Note: the PDK is modified. The flow below ran on IHP SG13G2 with a modified .lib file, in which the cells' delays, pin capacitances and power were randomly rescaled. The results are therefore not those of the original IHP SG13G2. The other PDK files (.lef, .gds, wire RC) are unchanged.

$ cat config.mk
export PLATFORM = ihp-sg13g2
export DESIGN_NAME = tcp_server_mc
export DESIGN_NICKNAME = d
export VERILOG_FILES = /design/src/rtl/tcp_server_mc_pkg.sv /design/src/rtl/tcp_conn_slot.sv /design/src/rtl/tcp_server_mc.sv
export SDC_FILE = /design/constraint.sdc
export NUM_CORES = 2
export LEC_CHECK = 0
export BUFFER_PORTS_ARGS = -buffer_cell sg13g2_buf_2
export CAP_MARGIN = 30
export CORE_ASPECT_RATIO = 0.5
export CORE_MARGIN = 22
export CORE_UTILIZATION = 55
export DETAILED_ROUTE_END_ITERATION = 7
export LIB_FILES = /design/modified/sg13g2_stdcell_typ_1p20V_25C.lib
export PLACE_DENSITY = 0.73
export SYNTH_ARGS = -nofsm -noshare
export SYNTH_HDL_FRONTEND = slang
export SYNTH_HIERARCHICAL = 1
export SYNTH_SLANG_ARGS = --single-unit
$ cat constraint.sdc
create_clock -name clk -period 5.1 [get_ports clk]
set_input_delay 1.02 -clock clk [delete_from_list [all_inputs] [get_ports clk]]
set_output_delay 1.02 -clock clk [all_outputs]
set_load 0.05 [all_outputs]
$ cat src/rtl/tcp_server_mc_pkg.sv
// Shared types for the multi-connection TCP server control path:
// per-slot state encoding, header flag bundle and response kinds.
package tcp_server_mc_pkg;

  typedef enum logic [2:0] {
    ST_CLOSED      = 3'd0,
    ST_LISTEN      = 3'd1,
    ST_SYN_RCVD    = 3'd2,
    ST_ESTABLISHED = 3'd3,
    ST_FLUSH       = 3'd4,
    ST_RST_RCVD    = 3'd5
  } conn_state_t;

  typedef struct packed {
    logic syn;
    logic ack;
    logic fin;
    logic rst;
  } tcp_flags_t;

  typedef enum logic [2:0] {
    RSP_NONE   = 3'd0,
    RSP_SYNACK = 3'd1,
    RSP_ACK    = 3'd2,
    RSP_FINACK = 3'd3,
    RSP_RST    = 3'd4
  } resp_kind_t;

  function automatic tcp_flags_t resp_flags(input resp_kind_t kind);
    tcp_flags_t f;
    f = '0;
    case (kind)
      RSP_SYNACK: begin f.syn = 1'b1; f.ack = 1'b1; end
      RSP_ACK:    f.ack = 1'b1;
      RSP_FINACK: begin f.fin = 1'b1; f.ack = 1'b1; end
      RSP_RST:    f.rst = 1'b1;
      default:    f = '0;
    endcase
    return f;
  endfunction

endpackage

$ cat src/rtl/tcp_conn_slot.sv
// One server connection slot: state, rcv_nxt, snd_nxt and flush timer, plus the
// response each candidate rx segment or host command would produce this cycle.
module tcp_conn_slot
  import tcp_server_mc_pkg::*;
#(
  parameter int unsigned SLOT          = 0,
  parameter int unsigned SEQ_W         = 32,
  parameter int unsigned LEN_W         = 16,
  parameter logic [31:0] ISN_BASE      = 32'h1000_0000,
  parameter logic [31:0] ISN_STRIDE    = 32'h0100_0000,
  parameter int unsigned FLUSH_CYCLES  = 8,
  parameter int unsigned AUTO_RELISTEN = 1
) (
  input  logic             clk,
  input  logic             rst,
  input  logic             rx_en,
  input  tcp_flags_t       rx_flags,
  input  logic [SEQ_W-1:0] rx_seq,
  input  logic [SEQ_W-1:0] rx_ack_num,
  input  logic [LEN_W-1:0] rx_len,
  input  logic             cmd_en,
  input  logic             cmd_close,
  output conn_state_t      state,
  output resp_kind_t       rx_kind,
  output logic [SEQ_W-1:0] rx_rsp_seq,
  output logic [SEQ_W-1:0] rx_rsp_ack,
  output resp_kind_t       cmd_kind,
  output logic [SEQ_W-1:0] cmd_rsp_seq,
  output logic [SEQ_W-1:0] cmd_rsp_ack
);

  localparam int unsigned      CNT_W      = (FLUSH_CYCLES > 1) ? $clog2(FLUSH_CYCLES) : 1;
  localparam logic [63:0]      ISN_WIDE   = 64'(ISN_BASE) + 64'(ISN_STRIDE) * 64'(SLOT);
  localparam logic [SEQ_W-1:0] ISN        = SEQ_W'(ISN_WIDE);
  localparam logic [CNT_W-1:0] FLUSH_LOAD = CNT_W'(FLUSH_CYCLES - 1);
  localparam conn_state_t      EXIT_ST    = (AUTO_RELISTEN != 0) ? ST_LISTEN : ST_CLOSED;

  logic [SEQ_W-1:0] rcv_nxt, snd_nxt, len_ext;
  logic [CNT_W-1:0] flush_cnt, n_cnt;
  conn_state_t      rx_state, cmd_state, n_state;
  logic [SEQ_W-1:0] rx_rcv, rx_snd, cmd_snd, n_rcv, n_snd;

  assign len_ext = SEQ_W'(rx_len);

  always_comb begin
    rx_kind    = RSP_NONE;
    rx_rsp_seq = rx_ack_num;
    rx_rsp_ack = '0;
    rx_state   = state;
    rx_rcv     = rcv_nxt;
    rx_snd     = snd_nxt;
    case (state)
      ST_CLOSED: if (!rx_flags.rst) rx_kind = RSP_RST;
      ST_LISTEN: begin
        if (rx_flags.syn && !rx_flags.ack && !rx_flags.rst) begin
          rx_state   = ST_SYN_RCVD;
          rx_rcv     = rx_seq + 1'b1;
          rx_snd     = ISN + 1'b1;
          rx_kind    = RSP_SYNACK;
          rx_rsp_seq = ISN;
          rx_rsp_ack = rx_seq + 1'b1;
        end else if (rx_flags.ack) begin
          rx_kind = RSP_RST;
        end
      end
      ST_SYN_RCVD: begin
        if (rx_flags.rst) rx_state = ST_RST_RCVD;
        else if (rx_flags.ack) begin
          if (rx_ack_num == snd_nxt) rx_state = ST_ESTABLISHED;
          else                       rx_kind  = RSP_RST;
        end
      end
      ST_ESTABLISHED: begin
        rx_rsp_seq = snd_nxt;
        rx_rsp_ack = rcv_nxt;
        if (rx_flags.rst) begin
          rx_state = ST_RST_RCVD;
        end else if (rx_seq != rcv_nxt) begin
          rx_kind = RSP_ACK;
        end else if (rx_flags.fin) begin
          rx_rcv     = rcv_nxt + len_ext + 1'b1;
          rx_rsp_ack = rcv_nxt + len_ext + 1'b1;
          rx_snd     = snd_nxt + 1'b1;
          rx_kind    = RSP_FINACK;
          rx_state   = ST_FLUSH;
        end else if (rx_len != '0) begin
          rx_rcv     = rcv_nxt + len_ext;
          rx_rsp_ack = rcv_nxt + len_ext;
          rx_kind    = RSP_ACK;
        end
      end
      ST_FLUSH: if (rx_flags.rst) rx_state = ST_RST_RCVD;
      default: ;
    endcase
  end

  always_comb begin
    cmd_kind    = RSP_NONE;
    cmd_rsp_seq = snd_nxt;
    cmd_rsp_ack = '0;
    cmd_state   = state;
    cmd_snd     = snd_nxt;
    case (state)
      ST_CLOSED: if (!cmd_close) cmd_state = ST_LISTEN;
      ST_LISTEN: if (cmd_close) cmd_state = ST_CLOSED;
      ST_SYN_RCVD: if (cmd_close) begin
        cmd_kind  = RSP_RST;
        cmd_state = ST_CLOSED;
      end
      ST_ESTABLISHED: if (cmd_close) begin
        cmd_kind    = RSP_FINACK;
        cmd_rsp_ack = rcv_nxt;
        cmd_snd     = snd_nxt + 1'b1;
        cmd_state   = ST_FLUSH;
      end
      default: ;
    endcase
  end

  // rx and cmd never target the same slot in one cycle; timed exits from
  // FLUSH/RST_RCVD apply unless an accepted segment moved the slot elsewhere.
  always_comb begin
    n_state = state;
    n_rcv   = rcv_nxt;
    n_snd   = snd_nxt;
    if (rx_en) begin
      n_state = rx_state;
      n_rcv   = rx_rcv;
      n_snd   = rx_snd;
    end else if (cmd_en) begin
      n_state = cmd_state;
      n_snd   = cmd_snd;
    end
    if (state == ST_FLUSH && n_state == ST_FLUSH && flush_cnt == '0) n_state = EXIT_ST;
    if (state == ST_RST_RCVD) n_state = EXIT_ST;

    n_cnt = flush_cnt;
    if (n_state == ST_FLUSH && state != ST_FLUSH)      n_cnt = FLUSH_LOAD;
    else if (state == ST_FLUSH && flush_cnt != '0)     n_cnt = flush_cnt - 1'b1;
  end

  always_ff @(posedge clk or posedge rst) begin
    if (rst) begin
      state     <= ST_CLOSED;
      rcv_nxt   <= '0;
      snd_nxt   <= '0;
      flush_cnt <= '0;
    end else begin
      state     <= n_state;
      rcv_nxt   <= n_rcv;
      snd_nxt   <= n_snd;
      flush_cnt <= n_cnt;
    end
  end

endmodule

$ cat src/rtl/tcp_server_mc.sv
// Multi-connection TCP server control: routes rx segments and host commands to
// per-slot FSMs and registers the single winning response header.
module tcp_server_mc
  import tcp_server_mc_pkg::*;
#(
  parameter int unsigned NUM_CONN      = 4,
  parameter int unsigned SEQ_W         = 32,
  parameter int unsigned LEN_W         = 16,
  parameter logic [31:0] ISN_BASE      = 32'h1000_0000,
  parameter logic [31:0] ISN_STRIDE    = 32'h0100_0000,
  parameter int unsigned FLUSH_CYCLES  = 8,
  parameter int unsigned AUTO_RELISTEN = 1,
  localparam int unsigned CONN_W       = (NUM_CONN > 1) ? $clog2(NUM_CONN) : 1
) (
  input  logic                  clk,
  input  logic                  rst,
  input  logic                  cmd_valid,
  output logic                  cmd_ready,
  input  logic [CONN_W-1:0]     cmd_conn,
  input  logic                  cmd_close,
  input  logic                  rx_valid,
  output logic                  rx_ready,
  input  logic [CONN_W-1:0]     rx_conn,
  input  logic                  rx_syn,
  input  logic                  rx_ack,
  input  logic                  rx_fin,
  input  logic                  rx_rst,
  input  logic [SEQ_W-1:0]      rx_seq,
  input  logic [SEQ_W-1:0]      rx_ack_num,
  input  logic [LEN_W-1:0]      rx_len,
  output logic                  tx_valid,
  input  logic                  tx_ready,
  output logic [CONN_W-1:0]     tx_conn,
  output logic                  tx_syn,
  output logic                  tx_ack,
  output logic                  tx_fin,
  output logic                  tx_rst,
  output logic [SEQ_W-1:0]      tx_seq,
  output logic [SEQ_W-1:0]      tx_ack_num,
  output logic [3*NUM_CONN-1:0] conn_state
);

  tcp_flags_t       rx_flags;
  conn_state_t      slot_state   [NUM_CONN];
  resp_kind_t       slot_rx_kind [NUM_CONN];
  resp_kind_t       slot_cmd_kind[NUM_CONN];
  logic [SEQ_W-1:0] slot_rx_seq  [NUM_CONN];
  logic [SEQ_W-1:0] slot_rx_ack  [NUM_CONN];
  logic [SEQ_W-1:0] slot_cmd_seq [NUM_CONN];
  logic [SEQ_W-1:0] slot_cmd_ack [NUM_CONN];

  resp_kind_t rx_sel_kind, cmd_sel_kind;
  logic       rx_fire, cmd_fire, rx_wants_tx, cmd_wants_tx;

  assign rx_flags     = '{syn: rx_syn, ack: rx_ack, fin: rx_fin, rst: rx_rst};
  assign rx_sel_kind  = slot_rx_kind[rx_conn];
  assign cmd_sel_kind = slot_cmd_kind[cmd_conn];
  assign rx_wants_tx  = (rx_sel_kind != RSP_NONE);
  assign cmd_wants_tx = (cmd_sel_kind != RSP_NONE);

  assign rx_ready  = !tx_valid || tx_ready;
  assign rx_fire   = rx_valid && rx_ready;
  // A command stalls behind an rx segment to its own slot, or behind any rx
  // segment that claims the tx register in the same cycle.
  assign cmd_ready = rx_ready
                  && !(rx_valid && (rx_conn == cmd_conn))
                  && !(rx_valid && rx_wants_tx && cmd_wants_tx);
  assign cmd_fire  = cmd_valid && cmd_ready;

  for (genvar k = 0; k < NUM_CONN; k++) begin : g_slot
    tcp_conn_slot #(
      .SLOT          (k),
      .SEQ_W         (SEQ_W),
      .LEN_W         (LEN_W),
      .ISN_BASE      (ISN_BASE),
      .ISN_STRIDE    (ISN_STRIDE),
      .FLUSH_CYCLES  (FLUSH_CYCLES),
      .AUTO_RELISTEN (AUTO_RELISTEN)
    ) u_slot (
      .clk         (clk),
      .rst         (rst),
      .rx_en       (rx_fire && (rx_conn == CONN_W'(k))),
      .rx_flags    (rx_flags),
      .rx_seq      (rx_seq),
      .rx_ack_num  (rx_ack_num),
      .rx_len      (rx_len),
      .cmd_en      (cmd_fire && (cmd_conn == CONN_W'(k))),
      .cmd_close   (cmd_close),
      .state       (slot_state[k]),
      .rx_kind     (slot_rx_kind[k]),
      .rx_rsp_seq  (slot_rx_seq[k]),
      .rx_rsp_ack  (slot_rx_ack[k]),
      .cmd_kind    (slot_cmd_kind[k]),
      .cmd_rsp_seq (slot_cmd_seq[k]),
      .cmd_rsp_ack (slot_cmd_ack[k])
    );
  end

  always_comb begin
    conn_state = '0;
    for (int unsigned k = 0; k < NUM_CONN; k++) conn_state[3*k +: 3] = slot_state[k];
  end

  always_ff @(posedge clk or posedge rst) begin
    if (rst) begin
      tx_valid   <= 1'b0;
      tx_conn    <= '0;
      tx_syn     <= 1'b0;
      tx_ack     <= 1'b0;
      tx_fin     <= 1'b0;
      tx_rst     <= 1'b0;
      tx_seq     <= '0;
      tx_ack_num <= '0;
    end else if (rx_ready) begin
      if (rx_fire && rx_wants_tx) begin
        tx_valid                         <= 1'b1;
        tx_conn                          <= rx_conn;
        {tx_syn, tx_ack, tx_fin, tx_rst} <= resp_flags(rx_sel_kind);
        tx_seq                           <= slot_rx_seq[rx_conn];
        tx_ack_num                       <= slot_rx_ack[rx_conn];
      end else if (cmd_fire && cmd_wants_tx) begin
        tx_valid                         <= 1'b1;
        tx_conn                          <= cmd_conn;
        {tx_syn, tx_ack, tx_fin, tx_rst} <= resp_flags(cmd_sel_kind);
        tx_seq                           <= slot_cmd_seq[cmd_conn];
        tx_ack_num                       <= slot_cmd_ack[cmd_conn];
      end else begin
        tx_valid <= 1'b0;
      end
    end
  end

endmodule

$ cat ihp-sg13g2_excerpts/config.mk
# Some lines of ihp-sg13g2/config.mk
# The design's config.mk overrides what is set with ?=.
export DONT_USE_CELLS += \
sg13g2_lgcp_1 \
sg13g2_sighold \
sg13g2_slgcp_1 \
sg13g2_dfrbp_2
export IO_PLACER_V ?= Metal2
export IO_PLACER_H ?= Metal3
export MIN_ROUTING_LAYER    ?= Metal2
export MAX_ROUTING_LAYER    ?= Metal5
$ cat ihp-sg13g2_excerpts/tech.lef
# Some lines of ihp-sg13g2/lef/sg13g2_tech.lef
LAYER Metal2
  TYPE ROUTING ;
  DIRECTION VERTICAL ;
  PITCH 0.48 ;
  WIDTH 0.20 ;
END Metal2
LAYER Metal3
  TYPE ROUTING ;
  DIRECTION HORIZONTAL ;
  PITCH 0.42 ;
  WIDTH 0.20 ;
END Metal3
LAYER Metal4
  TYPE ROUTING ;
  DIRECTION VERTICAL ;
  PITCH 0.48 ;
  WIDTH 0.20 ;
END Metal4
LAYER Metal5
  TYPE ROUTING ;
  DIRECTION HORIZONTAL ;
  PITCH 0.42 ;
  WIDTH 0.20 ;
END Metal5
# Some lines of ihp-sg13g2/lef/sg13g2_stdcell.lef
SITE CoreSite
  CLASS CORE ;
  SIZE 0.48 BY 3.78 ;
END CoreSite
$ cat ihp-sg13g2_excerpts/setRC.tcl
# Some lines of ihp-sg13g2/setRC.tcl
# kohm/um and pF/um, for estimates until the routed wires are extracted.
set_layer_rc -layer Metal2 -resistance 2.53519E-03 -capacitance 1.69121E-04
set_layer_rc -layer Metal3 -resistance 1.54329E-03 -capacitance 1.82832E-04
set_layer_rc -layer Metal4 -resistance 6.31424E-04 -capacitance 1.66454E-04
set_layer_rc -layer Metal5 -resistance 6.84051E-04 -capacitance 8.57431E-05
set_wire_rc -signal -resistance 2.07259E-03 -capacitance 1.73072E-04
set_wire_rc -clock -resistance 2.48603E-03 -capacitance 1.44812E-04
$ cat ihp-sg13g2_excerpts/modified/cells.lib
/* modified .lib: these are not the original PDK's values */
/* Excerpt of the modified library that the flow read. It holds, for a selection of cell families,
   the type with the most instances after synthesis. It also covers part of the worst setup path
   after synthesis. Some of that path's arcs have their delay table, with only the index points near
   the path's slews and loads. Where several tables fit an arc's edges, the slowest sets its delay;
   tables that set no delay on this path are left out. Further tables are examples, with their first
   few index points only. Other cells, attributes and tables are omitted. */
/* /design/modified/sg13g2_stdcell_typ_1p20V_25C.lib (modified) */
library (sg13g2_stdcell_typ_1p20V_25C) {
  delay_model : table_lookup;
  capacitive_load_unit (1,pf);
  leakage_power_unit : "1pW";
  time_unit : "1ns";
  voltage_unit : "1V";
  input_threshold_pct_fall : 50;
  input_threshold_pct_rise : 50;
  nom_voltage : 1.2;
  output_threshold_pct_fall : 50;
  output_threshold_pct_rise : 50;
  slew_lower_threshold_pct_fall : 20;
  slew_lower_threshold_pct_rise : 20;
  slew_upper_threshold_pct_fall : 80;
  slew_upper_threshold_pct_rise : 80;
  power_lut_template (POWER_7x7ds1) {
    variable_1 : input_transition_time;
    variable_2 : total_output_net_capacitance;
  }
  lu_table_template (TIMING_DELAY_7x7ds1) {
    variable_1 : input_net_transition;
    variable_2 : total_output_net_capacitance;
  }
  power_lut_template (passive_POWER_7x1ds1) {
    variable_1 : input_transition_time;
  }
  cell (sg13g2_a21oi_1) {
    area : 9.072;
    pin (Y) {
      direction : "output";
      function : "!((A1*A2)+B1)";
      timing () {
        related_pin : "A2";
        timing_sense : negative_unate;
        timing_type : combinational;
        cell_rise (TIMING_DELAY_7x7ds1) {
          index_1 ("0.0966, 0.174, 0.3294");
          index_2 ("0.001, 0.0234");
          values ( \
            "0.084787, 0.22403", \
            "0.102139, 0.252426", \
            "0.124807, 0.302488" \
          );
        }
      }
    }
    pin (A1) {
      direction : "input";
      capacitance : 0.00364684;
    }
    pin (A2) {
      direction : "input";
      capacitance : 0.00368988;
    }
    pin (B1) {
      direction : "input";
      capacitance : 0.00348273;
    }
  }
  cell (sg13g2_a22oi_1) {
    area : 10.8486;
    cell_leakage_power : 212.463;
    pin (Y) {
      direction : "output";
      function : "!((A1*A2)+(B1*B2))";
    }
    pin (A1) {
      direction : "input";
      capacitance : 0.00375537;
    }
    pin (A2) {
      direction : "input";
      capacitance : 0.00374578;
    }
    pin (B1) {
      direction : "input";
      capacitance : 0.00367582;
    }
    pin (B2) {
      direction : "input";
      capacitance : 0.00364862;
    }
  }
  cell (sg13g2_and2_1) {
    area : 9.072;
    cell_leakage_power : 316.503;
    pin (X) {
      direction : "output";
      function : "(A*B)";
    }
    pin (A) {
      direction : "input";
      capacitance : 0.00315277;
    }
    pin (B) {
      direction : "input";
      capacitance : 0.00314479;
    }
  }
  cell (sg13g2_and4_1) {
    area : 14.5152;
    pin (X) {
      direction : "output";
      function : "(A*B*C*D)";
      timing () {
        related_pin : "C";
        timing_sense : positive_unate;
        timing_type : combinational;
        cell_rise (TIMING_DELAY_7x7ds1) {
          index_1 ("0.0186, 0.0966, 0.174, 0.3294");
          index_2 ("0.001, 0.0234");
          values ( \
            "0.173667, 0.280182", \
            "0.209901, 0.316786", \
            "0.237518, 0.345873", \
            "0.281, 0.393396" \
          );
        }
      }
    }
    pin (A) {
      direction : "input";
      capacitance : 0.00293851;
    }
    pin (B) {
      direction : "input";
      capacitance : 0.00309478;
    }
    pin (C) {
      direction : "input";
      capacitance : 0.00308908;
    }
    pin (D) {
      direction : "input";
      capacitance : 0.00309895;
    }
  }
  cell (sg13g2_buf_1) {
    area : 7.2576;
    cell_leakage_power : 204.086;
    pin (X) {
      direction : "output";
      function : "A";
      timing () {
        related_pin : "A";
        timing_sense : positive_unate;
        timing_type : combinational;
        cell_fall (TIMING_DELAY_7x7ds1) {
          index_1 ("0.0966, 0.174");
          index_2 ("0.001, 0.0234");
          values ( \
            "0.0692399, 0.11513", \
            "0.085391, 0.132406" \
          );
        }
      }
    }
    pin (A) {
      direction : "input";
      capacitance : 0.00271607;
    }
  }
  cell (sg13g2_dfrbpq_1) {
    area : 48.9888;
    cell_leakage_power : 694.302;
    pin (Q) {
      direction : "output";
      function : "IQ";
      timing () {
        related_pin : "CLK";
        timing_sense : non_unate;
        timing_type : rising_edge;
        cell_rise (TIMING_DELAY_7x7ds1) {
          index_1 ("0.0186, 0.0966, 0.174");
          index_2 ("0.001, 0.0234, 0.039");
          values ( \
            "0.137555, 0.194969, 0.233087", \
            "0.170617, 0.228538, 0.266758", \
            "0.193206, 0.25102, 0.28923" \
          );
        }
      }
    }
    pin (CLK) {
      direction : "input";
      capacitance : 0.00276968;
      internal_power () {
        rise_power (passive_POWER_7x1ds1) {
          index_1 ("0.0186, 0.0966, 0.174");
          values ( \
            "0.0163493, 0.0157775, 0.0158166" \
          );
        }
      }
    }
    pin (D) {
      direction : "input";
      capacitance : 0.00141962;
    }
    pin (RESET_B) {
      direction : "input";
      capacitance : 0.00508666;
    }
    ff (IQ,IQN) {
      clear : "RESET_B'";
      clocked_on : "CLK";
      next_state : "D";
    }
  }
  cell (sg13g2_inv_1) {
    area : 5.4432;
    cell_leakage_power : 148.058;
    pin (Y) {
      direction : "output";
      function : "!(A)";
      timing () {
        related_pin : "A";
        timing_sense : negative_unate;
        timing_type : combinational;
        cell_rise (TIMING_DELAY_7x7ds1) {
          index_1 ("0.0186, 0.0966");
          index_2 ("0.001, 0.0234, 0.039");
          values ( \
            "0.0261172, 0.107819, 0.162734", \
            "0.0505884, 0.161771, 0.218874" \
          );
        }
      }
    }
    pin (A) {
      direction : "input";
      capacitance : 0.00260938;
    }
  }
  cell (sg13g2_mux4_1) {
    area : 38.1024;
    cell_leakage_power : 678.864;
    pin (X) {
      direction : "output";
      function : "(A0*(!S0*!S1))+(A1*(S0*!S1))+(A2*(!S0*S1))+(A3*(S0*S1))";
      timing () {
        related_pin : "A0";
        timing_sense : positive_unate;
        timing_type : combinational;
        cell_fall (TIMING_DELAY_7x7ds1) {
          index_1 ("0.0186, 0.0966");
          index_2 ("0.001, 0.0234");
          values ( \
            "0.123282, 0.184181", \
            "0.147838, 0.209034" \
          );
        }
      }
      internal_power () {
        related_pin : "S1";
        rise_power (POWER_7x7ds1) {
          index_1 ("0.0186, 0.0966");
          index_2 ("0.001, 0.0234, 0.039");
          values ( \
            "0.00594918, 0.00618854, 0.0062251", \
            "0.0061839, 0.00647382, 0.00649286" \
          );
        }
      }
    }
    pin (A0) {
      direction : "input";
      capacitance : 0.00311629;
    }
    pin (A1) {
      direction : "input";
      capacitance : 0.00309091;
    }
    pin (A2) {
      direction : "input";
      capacitance : 0.00311478;
    }
    pin (A3) {
      direction : "input";
      capacitance : 0.00318395;
    }
    pin (S0) {
      direction : "input";
      capacitance : 0.00923863;
    }
    pin (S1) {
      direction : "input";
      capacitance : 0.00562022;
    }
  }
  cell (sg13g2_nand2_1) {
    area : 7.2576;
    cell_leakage_power : 138.118;
    pin (Y) {
      direction : "output";
      function : "!(A*B)";
      timing () {
        related_pin : "B";
        timing_sense : negative_unate;
        timing_type : combinational;
        cell_fall (TIMING_DELAY_7x7ds1) {
          index_1 ("0.0186, 0.0966, 0.174, 0.3294");
          index_2 ("0.001, 0.0234, 0.039");
          values ( \
            "0.0504877, 0.184572, 0.276277", \
            "0.0859599, 0.237686, 0.33052", \
            "0.106519, 0.282757, 0.380163", \
            "0.13296, 0.356524, 0.466119" \
          );
        }
      }
    }
    pin (A) {
      direction : "input";
      capacitance : 0.00346312;
    }
    pin (B) {
      direction : "input";
      capacitance : 0.00357374;
    }
  }
  cell (sg13g2_nor2_1) {
    area : 7.2576;
    cell_leakage_power : 213.943;
    pin (Y) {
      direction : "output";
      function : "!(A+B)";
    }
    pin (A) {
      direction : "input";
      capacitance : 0.00258458;
    }
    pin (B) {
      direction : "input";
      capacitance : 0.0024812;
    }
  }
  cell (sg13g2_nor4_1) {
    area : 10.8864;
    pin (Y) {
      direction : "output";
      function : "!(A+B+C+D)";
      timing () {
        related_pin : "A";
        timing_sense : negative_unate;
        timing_type : combinational;
        cell_rise (TIMING_DELAY_7x7ds1) {
          index_1 ("0.0186, 0.0966");
          index_2 ("0.001, 0.0234, 0.039");
          values ( \
            "0.123981, 0.409384, 0.605588", \
            "0.151042, 0.43728, 0.63398" \
          );
        }
      }
    }
    pin (A) {
      direction : "input";
      capacitance : 0.00253874;
    }
    pin (B) {
      direction : "input";
      capacitance : 0.00255255;
    }
    pin (C) {
      direction : "input";
      capacitance : 0.00252648;
    }
    pin (D) {
      direction : "input";
      capacitance : 0.0024077;
    }
  }
  cell (sg13g2_o21ai_1) {
    area : 9.072;
    cell_leakage_power : 224.153;
    pin (Y) {
      direction : "output";
      function : "!((A1+A2)*B1)";
      timing () {
        related_pin : "A2";
        timing_sense : negative_unate;
        timing_type : combinational;
        cell_rise (TIMING_DELAY_7x7ds1) {
          index_1 ("0.0186, 0.0966, 0.174");
          index_2 ("0.001, 0.0234");
          values ( \
            "0.0526354, 0.194728", \
            "0.0791077, 0.226793", \
            "0.0976878, 0.258116" \
          );
        }
      }
    }
    pin (A1) {
      direction : "input";
      capacitance : 0.0028321;
    }
    pin (A2) {
      direction : "input";
      capacitance : 0.0028061;
    }
    pin (B1) {
      direction : "input";
      capacitance : 0.00269609;
    }
  }
  cell (sg13g2_or2_1) {
    area : 9.072;
    cell_leakage_power : 283.791;
    pin (X) {
      direction : "output";
      function : "(A+B)";
    }
    pin (A) {
      direction : "input";
      capacitance : 0.00298719;
    }
    pin (B) {
      direction : "input";
      capacitance : 0.00277952;
    }
  }
  cell (sg13g2_or3_1) {
    area : 12.7008;
    pin (X) {
      direction : "output";
      function : "(A+B+C)";
      timing () {
        related_pin : "C";
        timing_sense : positive_unate;
        timing_type : combinational;
        cell_fall (TIMING_DELAY_7x7ds1) {
          index_1 ("0.0186, 0.0966");
          index_2 ("0.001, 0.0234");
          values ( \
            "0.120525, 0.200475", \
            "0.151196, 0.231843" \
          );
        }
      }
    }
    pin (A) {
      direction : "input";
      capacitance : 0.00313902;
    }
    pin (B) {
      direction : "input";
      capacitance : 0.00305843;
    }
    pin (C) {
      direction : "input";
      capacitance : 0.00290773;
    }
  }
  cell (sg13g2_xor2_1) {
    area : 14.5152;
    cell_leakage_power : 262.44;
    pin (X) {
      direction : "output";
      function : "(A^B)";
      timing () {
        related_pin : "B";
        timing_sense : positive_unate;
        timing_type : combinational;
        when : "!A";
        cell_fall (TIMING_DELAY_7x7ds1) {
          index_1 ("0.0186, 0.0966, 0.174");
          index_2 ("0.001, 0.0234, 0.039");
          values ( \
            "0.0663909, 0.116338, 0.145195", \
            "0.091986, 0.143118, 0.172221", \
            "0.109415, 0.161834, 0.191285" \
          );
        }
      }
      internal_power () {
        related_pin : "B";
        rise_power (POWER_7x7ds1) {
          index_1 ("0.0186, 0.0966, 0.174");
          index_2 ("0.001, 0.0234");
          values ( \
            "0.0066794, 0.00628583", \
            "0.00602436, 0.00597218", \
            "0.00587805, 0.00589796" \
          );
        }
      }
    }
    pin (A) {
      direction : "input";
      capacitance : 0.00597508;
    }
    pin (B) {
      direction : "input";
      capacitance : 0.00534103;
    }
  }
}
The following results are with the modified .lib, not the original.
Word level (Yosys, flattened, before mapping)
Cells that the tools add are included.

operators by class
  add/sub/neg operators = 17
  reductions and logical operators = 94
  bitwise logic cells = 2
  $lt $le $gt $ge = 2
  mux-type cells = 231
  equal/unequal tests = 75

operator list
  kind                                                 count
  2-to-1 mux 32 bit                                    74
  one-hot mux 32 bit (2 select lines)                  16
  2-to-1 mux 3 bit                                     97
  adder 32 x 1 -> 32 bit, second input constant        9
  binary-select mux 32 bit (select 2 bit)              4
  adder 32 x 16 -> 32 bit                              4
  equality test 32 bit                                 4
  != test 32 bit                                       4
  one-hot mux 3 bit (4 select lines)                   8
  != test 3 bit, second input constant                 20
  equality test 3 bit, second input constant           18
  nonzero test 2 bit                                   21
  equality test 3 x 2 -> 1 bit, second input constant  12
  one-hot mux 3 bit (3 select lines)                   4
  logical AND 1 bit                                    35
  AND reduction 8 bit                                  4
  logical NOT 3 bit                                    8
  one-hot mux 3 bit (2 select lines)                   4
  equality test 3 x 1 -> 1 bit, second input constant  6
  2-to-1 mux 1 bit                                     18
  nonzero test 3 bit                                   6
  nonzero test 16 bit                                  1
  binary-select mux 3 bit (select 2 bit)               2
  AND reduction 3 bit                                  4
  other kinds (15)                                     38

word-level totals
  logic and storage cells = 445
  register bits after elaboration = 351
  output and inout bits = 85
  bits of input ports = 94

Logic depth before layout (Yosys ltp)
  depth after elaboration = 26
  gate-level depth with buffers = 26

By module
Netlist, hierarchy kept.

by module, submodules not included
  module                             seq. area each (µm²)  instances  area an instance (µm²)  cells an instance
  tcp_conn_slot at g_slot[0].u_slot  3429.2                1          14739.7                 1219
  tcp_conn_slot at g_slot[2].u_slot  3429.2                1          14640.1                 1197
  tcp_conn_slot at g_slot[3].u_slot  3429.2                1          14251.5                 1158
  tcp_conn_slot at g_slot[1].u_slot  3429.2                1          14041.5                 1132
  tcp_server_mc                      3478.2                1          12148.4                 595

Worst setup path after synthesis
Ideal clock, no wire load.

  path kind = input-to-reg
  from = input port rx_seq[22]
  to = register g_slot[1].u_slot.snd_nxt[24]
  required time = 4.970 ns
  buffers on the path = 1
  arrival time = 4.582 ns
  cell stages on the path = 22
  setup slack = 0.389 ns
  setup time = 0.130 ns
  cells stage by stage = xor2_1 > nor4_1 > nand4_1 > nor2_1 > nand4_1 > and3_1 > mux4_1 > or3_1 > a21oi_1 > nor2_1 > nor4_1 > nand2_1 > nor2_1 > nand2_1 > a21oi_1 > and4_1 > nand4_1 > nor4_2 > nand4_1 > buf_1 > o21ai_1 > nand3_1

RTL lines
  element               RTL line              source
  from (decl)           tcp_server_mc.sv:28   input logic [SEQ_W-1:0] rx_seq,
  to (signal assigned)  tcp_conn_slot.sv:151  snd_nxt <= n_snd;
  to (decl)             tcp_conn_slot.sv:38   logic [SEQ_W-1:0] rcv_nxt, snd_nxt, len_ext;

The excerpt's cells in the synthesized netlist
cells by type
  cell                           count  area of all instances (µm²)
  nand2_1                        454    3295.0
  nor2_1                         451    3273.2
  xor2_1                         446    6473.8
  inv_1                          401    2182.7
  buf_1                          381    2765.1
  o21ai_1                        359    3256.8
  dfrbpq_1                       351    17195.1
  a22oi_1                        303    3287.1
  a21oi_1                        234    2122.8
  and2_1                         210    1905.1
  nor4_1                         141    1535.0
  mux4_1                         134    5105.7
  or2_1                          64     580.6
  or3_1                          41     520.7
  and4_1                         34     493.5
  types not in the excerpt (24)  1297   15828.8
  all cells                      5301   69821.2

Slew, load and delay along the worst setup path after synthesis
Ideal clock, no wire load.

launch
  path kind = input-to-reg
  input arrival = 1.0200 ns

arcs
  cell     arc      edge in and out  slew at the input (ns)  load (pF)  cell delay (ns)  output arrival (ns)
  xor2_1   B -> X   fall -> fall     0.0000                  0.0026     0.0638           1.0838
  nor4_1   A -> Y   fall -> rise     0.0358                  0.0038     0.1649           1.2487
  nand4_1  D -> Y   rise -> fall     0.1355                  0.0077     0.2488           1.4975
  nor2_1   A -> Y   fall -> rise     0.1935                  0.0109     0.1603           1.6578
  nand4_1  A -> Y   rise -> fall     0.1404                  0.0031     0.1607           1.8185
  and3_1   C -> X   fall -> fall     0.1302                  0.0031     0.1593           1.9778
  mux4_1   A0 -> X  fall -> fall     0.0352                  0.0138     0.1633           2.1411
  or3_1    C -> X   fall -> fall     0.0550                  0.0099     0.1666           2.3077
  a21oi_1  A1 -> Y  fall -> rise     0.0588                  0.0025     0.0709           2.3786
  nor2_1   B -> Y   rise -> fall     0.0534                  0.0117     0.0659           2.4445
  nor4_1   D -> Y   fall -> rise     0.0554                  0.0073     0.1702           2.6147
  nand2_1  B -> Y   rise -> fall     0.2028                  0.0048     0.1431           2.7578
  nor2_1   B -> Y   fall -> rise     0.0888                  0.0111     0.1292           2.8870
  nand2_1  B -> Y   rise -> fall     0.1258                  0.0036     0.1126           2.9996
  a21oi_1  A2 -> Y  fall -> rise     0.0973                  0.0133     0.1614           3.1610
  and4_1   C -> X   rise -> rise     0.1491                  0.0128     0.2854           3.4464
  nand4_1  D -> Y   rise -> fall     0.0987                  0.0128     0.2951           3.7415
  nor4_2   A -> Y   fall -> rise     0.2584                  0.0203     0.3053           4.0467
  nand4_1  D -> Y   rise -> fall     0.2536                  0.0027     0.2223           4.2691
  buf_1    A -> X   fall -> fall     0.1197                  0.0216     0.1165           4.3856
  o21ai_1  A2 -> Y  fall -> rise     0.0613                  0.0037     0.0848           4.4704
  nand3_1  C -> Y   rise -> fall     0.0712                  0.0014     0.1112           4.5815

end of the path
  arrival time = 4.5815 ns
  required time = 4.9703 ns
  setup slack = 0.3888 ns

The following results are with the modified .lib, not the original.
==> impl_metrics.ini <==
[critical_path]
crit_type = in2reg
cp-startpoint = rx_seq[25]
r2r-start = g_slot[0].u_slot/rcv_nxt[9]$_DFFE_PP0P_
cpMostUsedCell = buf_1
critPathLaunchType = input port
crit_path_top_delay_cell = nand4_1
worstPathRequired_ns = 5.23
worstPathArrival_ns = 5.16
cp-end-kind = flop
max_stage_delay_ns = 0.33
path_max_fanout = 8

[synth]
synth.area.top_cells = dfrbpq_1 25%, xor2_1 9.3%, mux4_1 7.3%
yosys.area_share.simple = 0.2714
synth.area.mux_share = 0.08742
synth_comb_area_leader = simple AND/OR/NAND/NOR gates
yosys_warnings = 7
synth_area_leader_cell = dfrbpq_1
syn_area_per_cell_um2 = 13.17
syn_nets = 5395
synth_compound_area_frac = 0.1545
synth_xor_xnor_area_share = 0.1495
synth_seq_area_share = 0.2463
synth_seq_cells = 351
netlist_instances = 5301
synth_top_cell_area_share = 0.2463
netlist_area_mm2 = 0.06983
synth.distinct_cells = 39

[global_routing]
antenna_found_initial = 1
grt_pass1_vias = 39893
grt_pass1_wl_um = 316400
grt_start_max_net_pins = 9
track_usage = 0.1677
grt-ovfl-total = 0

[die]
core_mm2 = 0.1256
ios = 179
die-area_mm2 = 0.1622
taps = 0
fp.dieH_um = 296.0
fp.dieW_um = 547.9
start_util = 0.5559
row_count = 66

[finish]
final_nets = 5811
area_growth_syn_to_layout_pct = 7.028
postLayoutCoreUtil = 0.5950
multi_input_area_mm2 = 0.04633
drive_above_1_share = 0.05122
n_antenna_cell = 0
final_common_cell = buf_1
fillerInstances = 6903
regArea_mm2 = 0.01720
final_area_mm2 = 0.07474
final_cell_mix = 639 x buf_1, 453 x nand2_1, 451 x nor2_1, 446 x xor2_1, 401 x inv_1

[routing]
ant_nets = 0
route.vias.total = 43959
drt-total-wl_um = 221700
drc = 0
viasPerCell = 7.685
firstDrtPassIters = 6
drt_iter0_drc = 4942
wl_per_cell_um = 38.76

[pwr]
finalPower_mw = 17.19
cellLeakagePower_nw = 4952
vdd_drop_max_v = 0.007469
power.density_mw_per_mm2 = 230.0

[timing]
hold_ws_ns = 0.2880
max_freq_mhz = 199.1
hold_viol = 0
tightest_slew_ns = 1.070
min_period_ns = 5.022
period_share = 0.9847
drv_fanout = 0
setup_tns_ns = 0
maxSlewViolCount = 0
slew_headroom = 0.5731
setup_violations = 0
finClkSkew_ns = 0.01239

[cts]
clkLatencyLatePin_ns = 0.24
cts_buffer_depth = 3
clk_pin_slew_ns = 0.02
cts_hold_buf = 0
cts_tree = built
numCtsBuffers = 53
htree_levels = 3
cts_sinks = 351
cts-root-buf = buf_16

[flow_run]
cap_violations = 0

[worst_hold_path]
hold_class = reg2reg
hp-start = tx_conn[1]$_DFFE_PP0P_

[place]
numPortBuffers = 178
post_dp_cell_area_mm2 = 0.07208
gp_congestion = 0.6373
dp_hpwl_um = 182400

[run_status]
status = finished clean
## through the flow
stage | setup slack [ns] | instances
after floorplan | 0.3888 | 5301
after global placement | 0.01926 | 5659
after detailed placement | -0.1031 | 5659
after CTS | 0.1697 | 5717
after global routing | -0.01595 | 5720
final | 0.07789 | 5720
## path summary, 6_finish.rpt
check,cells past startpoint,slack (ns),to
hold / removal,2,0.29,tx_conn[1]$_DFFE_PP0P_
min in group asynchronous,2,1.13,g_slot[3].u_slot/rcv_nxt[30]$_DFFE_PP0P_
setup reg to reg,26,0.71,g_slot[0].u_slot/cmd_rsp_seq[28]$_DFFE_PP0P_
hold reg to reg,2,0.29,tx_conn[1]$_DFFE_PP0P_
setup / recovery,27,0.08,g_slot[0].u_slot/cmd_rsp_seq[28]$_DFFE_PP0P_
max in group asynchronous,6,2.91,tx_ack_num[15]$_DFFE_PP0P_
## flip-flops by register name, indices dropped and copies added (netlist names)
signal / count
tx_seq: 32
g_slot.u_slot/state: 12
tx_ack: 1
g_slot.u_slot/flush_cnt: 12
g_slot.u_slot/rcv_nxt: 128
tx_conn: 2
tx_fin: 1
tx_valid: 1
tx_rst: 1
g_slot.u_slot/cmd_rsp_seq: 128
tx_syn: 1
tx_ack_num: 32
## cell type report
class,count,area share
clock buffers,58,0.03469
inverters,401,0.02920
multi-input cells,4074,0.6199
flip-flops and latches,351,0.2301
repair buffers,836,0.08618
## cell families (layout without fill, tap and decap cells)
family          count (synthesis)  in the layout
xor+xnor                      719            719
buf+inv                       876           1295
flops                         351            351
simple gates                 2114           2114
mux                           189            189
compound gates               1052           1052
## synth_stat cells, drive strengths merged
| cell | number |
|---|---|
| buf | 475 |
| nand2 | 458 |
| nor2 | 457 |
| xor2 | 446 |
| inv | 401 |
| o21ai | 359 |
| dfrbpq | 351 |
| a22oi | 303 |
| xnor2 | 273 |
| a21oi | 237 |
| and2 | 210 |
| nand3 | 198 |
| nor4 | 151 |
| nor3 | 149 |
| mux4 | 134 |
| nand4 | 133 |
| nand2b | 98 |
| a21o | 81 |
| a221oi | 72 |
| or2 | 64 |
| mux2 | 55 |
| or3 | 43 |
| and4 | 35 |
| and3 | 34 |
| nor2b | 29 |
| or4 | 28 |
| nand3b | 27 |
## where the power goes
group | total [mW] | internal (mW) | switching [mW]
clock network | 2.37 | 1.39 | 0.979
logic | 6.67 | 2.30 | 4.38
registers | 8.15 | 7.18 | 0.966
total | 17.2 | 10.9 | 6.32
## critical path: cells and delay by family
family                    cells  cell delay (ns)
and+or+nand+nor              15             2.71
muxes                         2             0.33
AOI/OAI and AO/OA             2             0.22
buffers and inverters         7             0.77
xor gates and xnor gates      1             0.10
## per-layer routing
metal	up-vias	global-route usage	routed length, um
Metal5	-	0.0004118	1721
Metal4	220	0.03460	31160
Metal3	3600	0.2658	96460
Metal2	20544	0.3850	92380
Metal1	19595	-	-
## what timing repair did
item                                    CTS  global route
setup buffers                             0             3
endpoints found under the setup margin    0            21
resized for setup                         0             5
(Power assumes the default switching activity.)
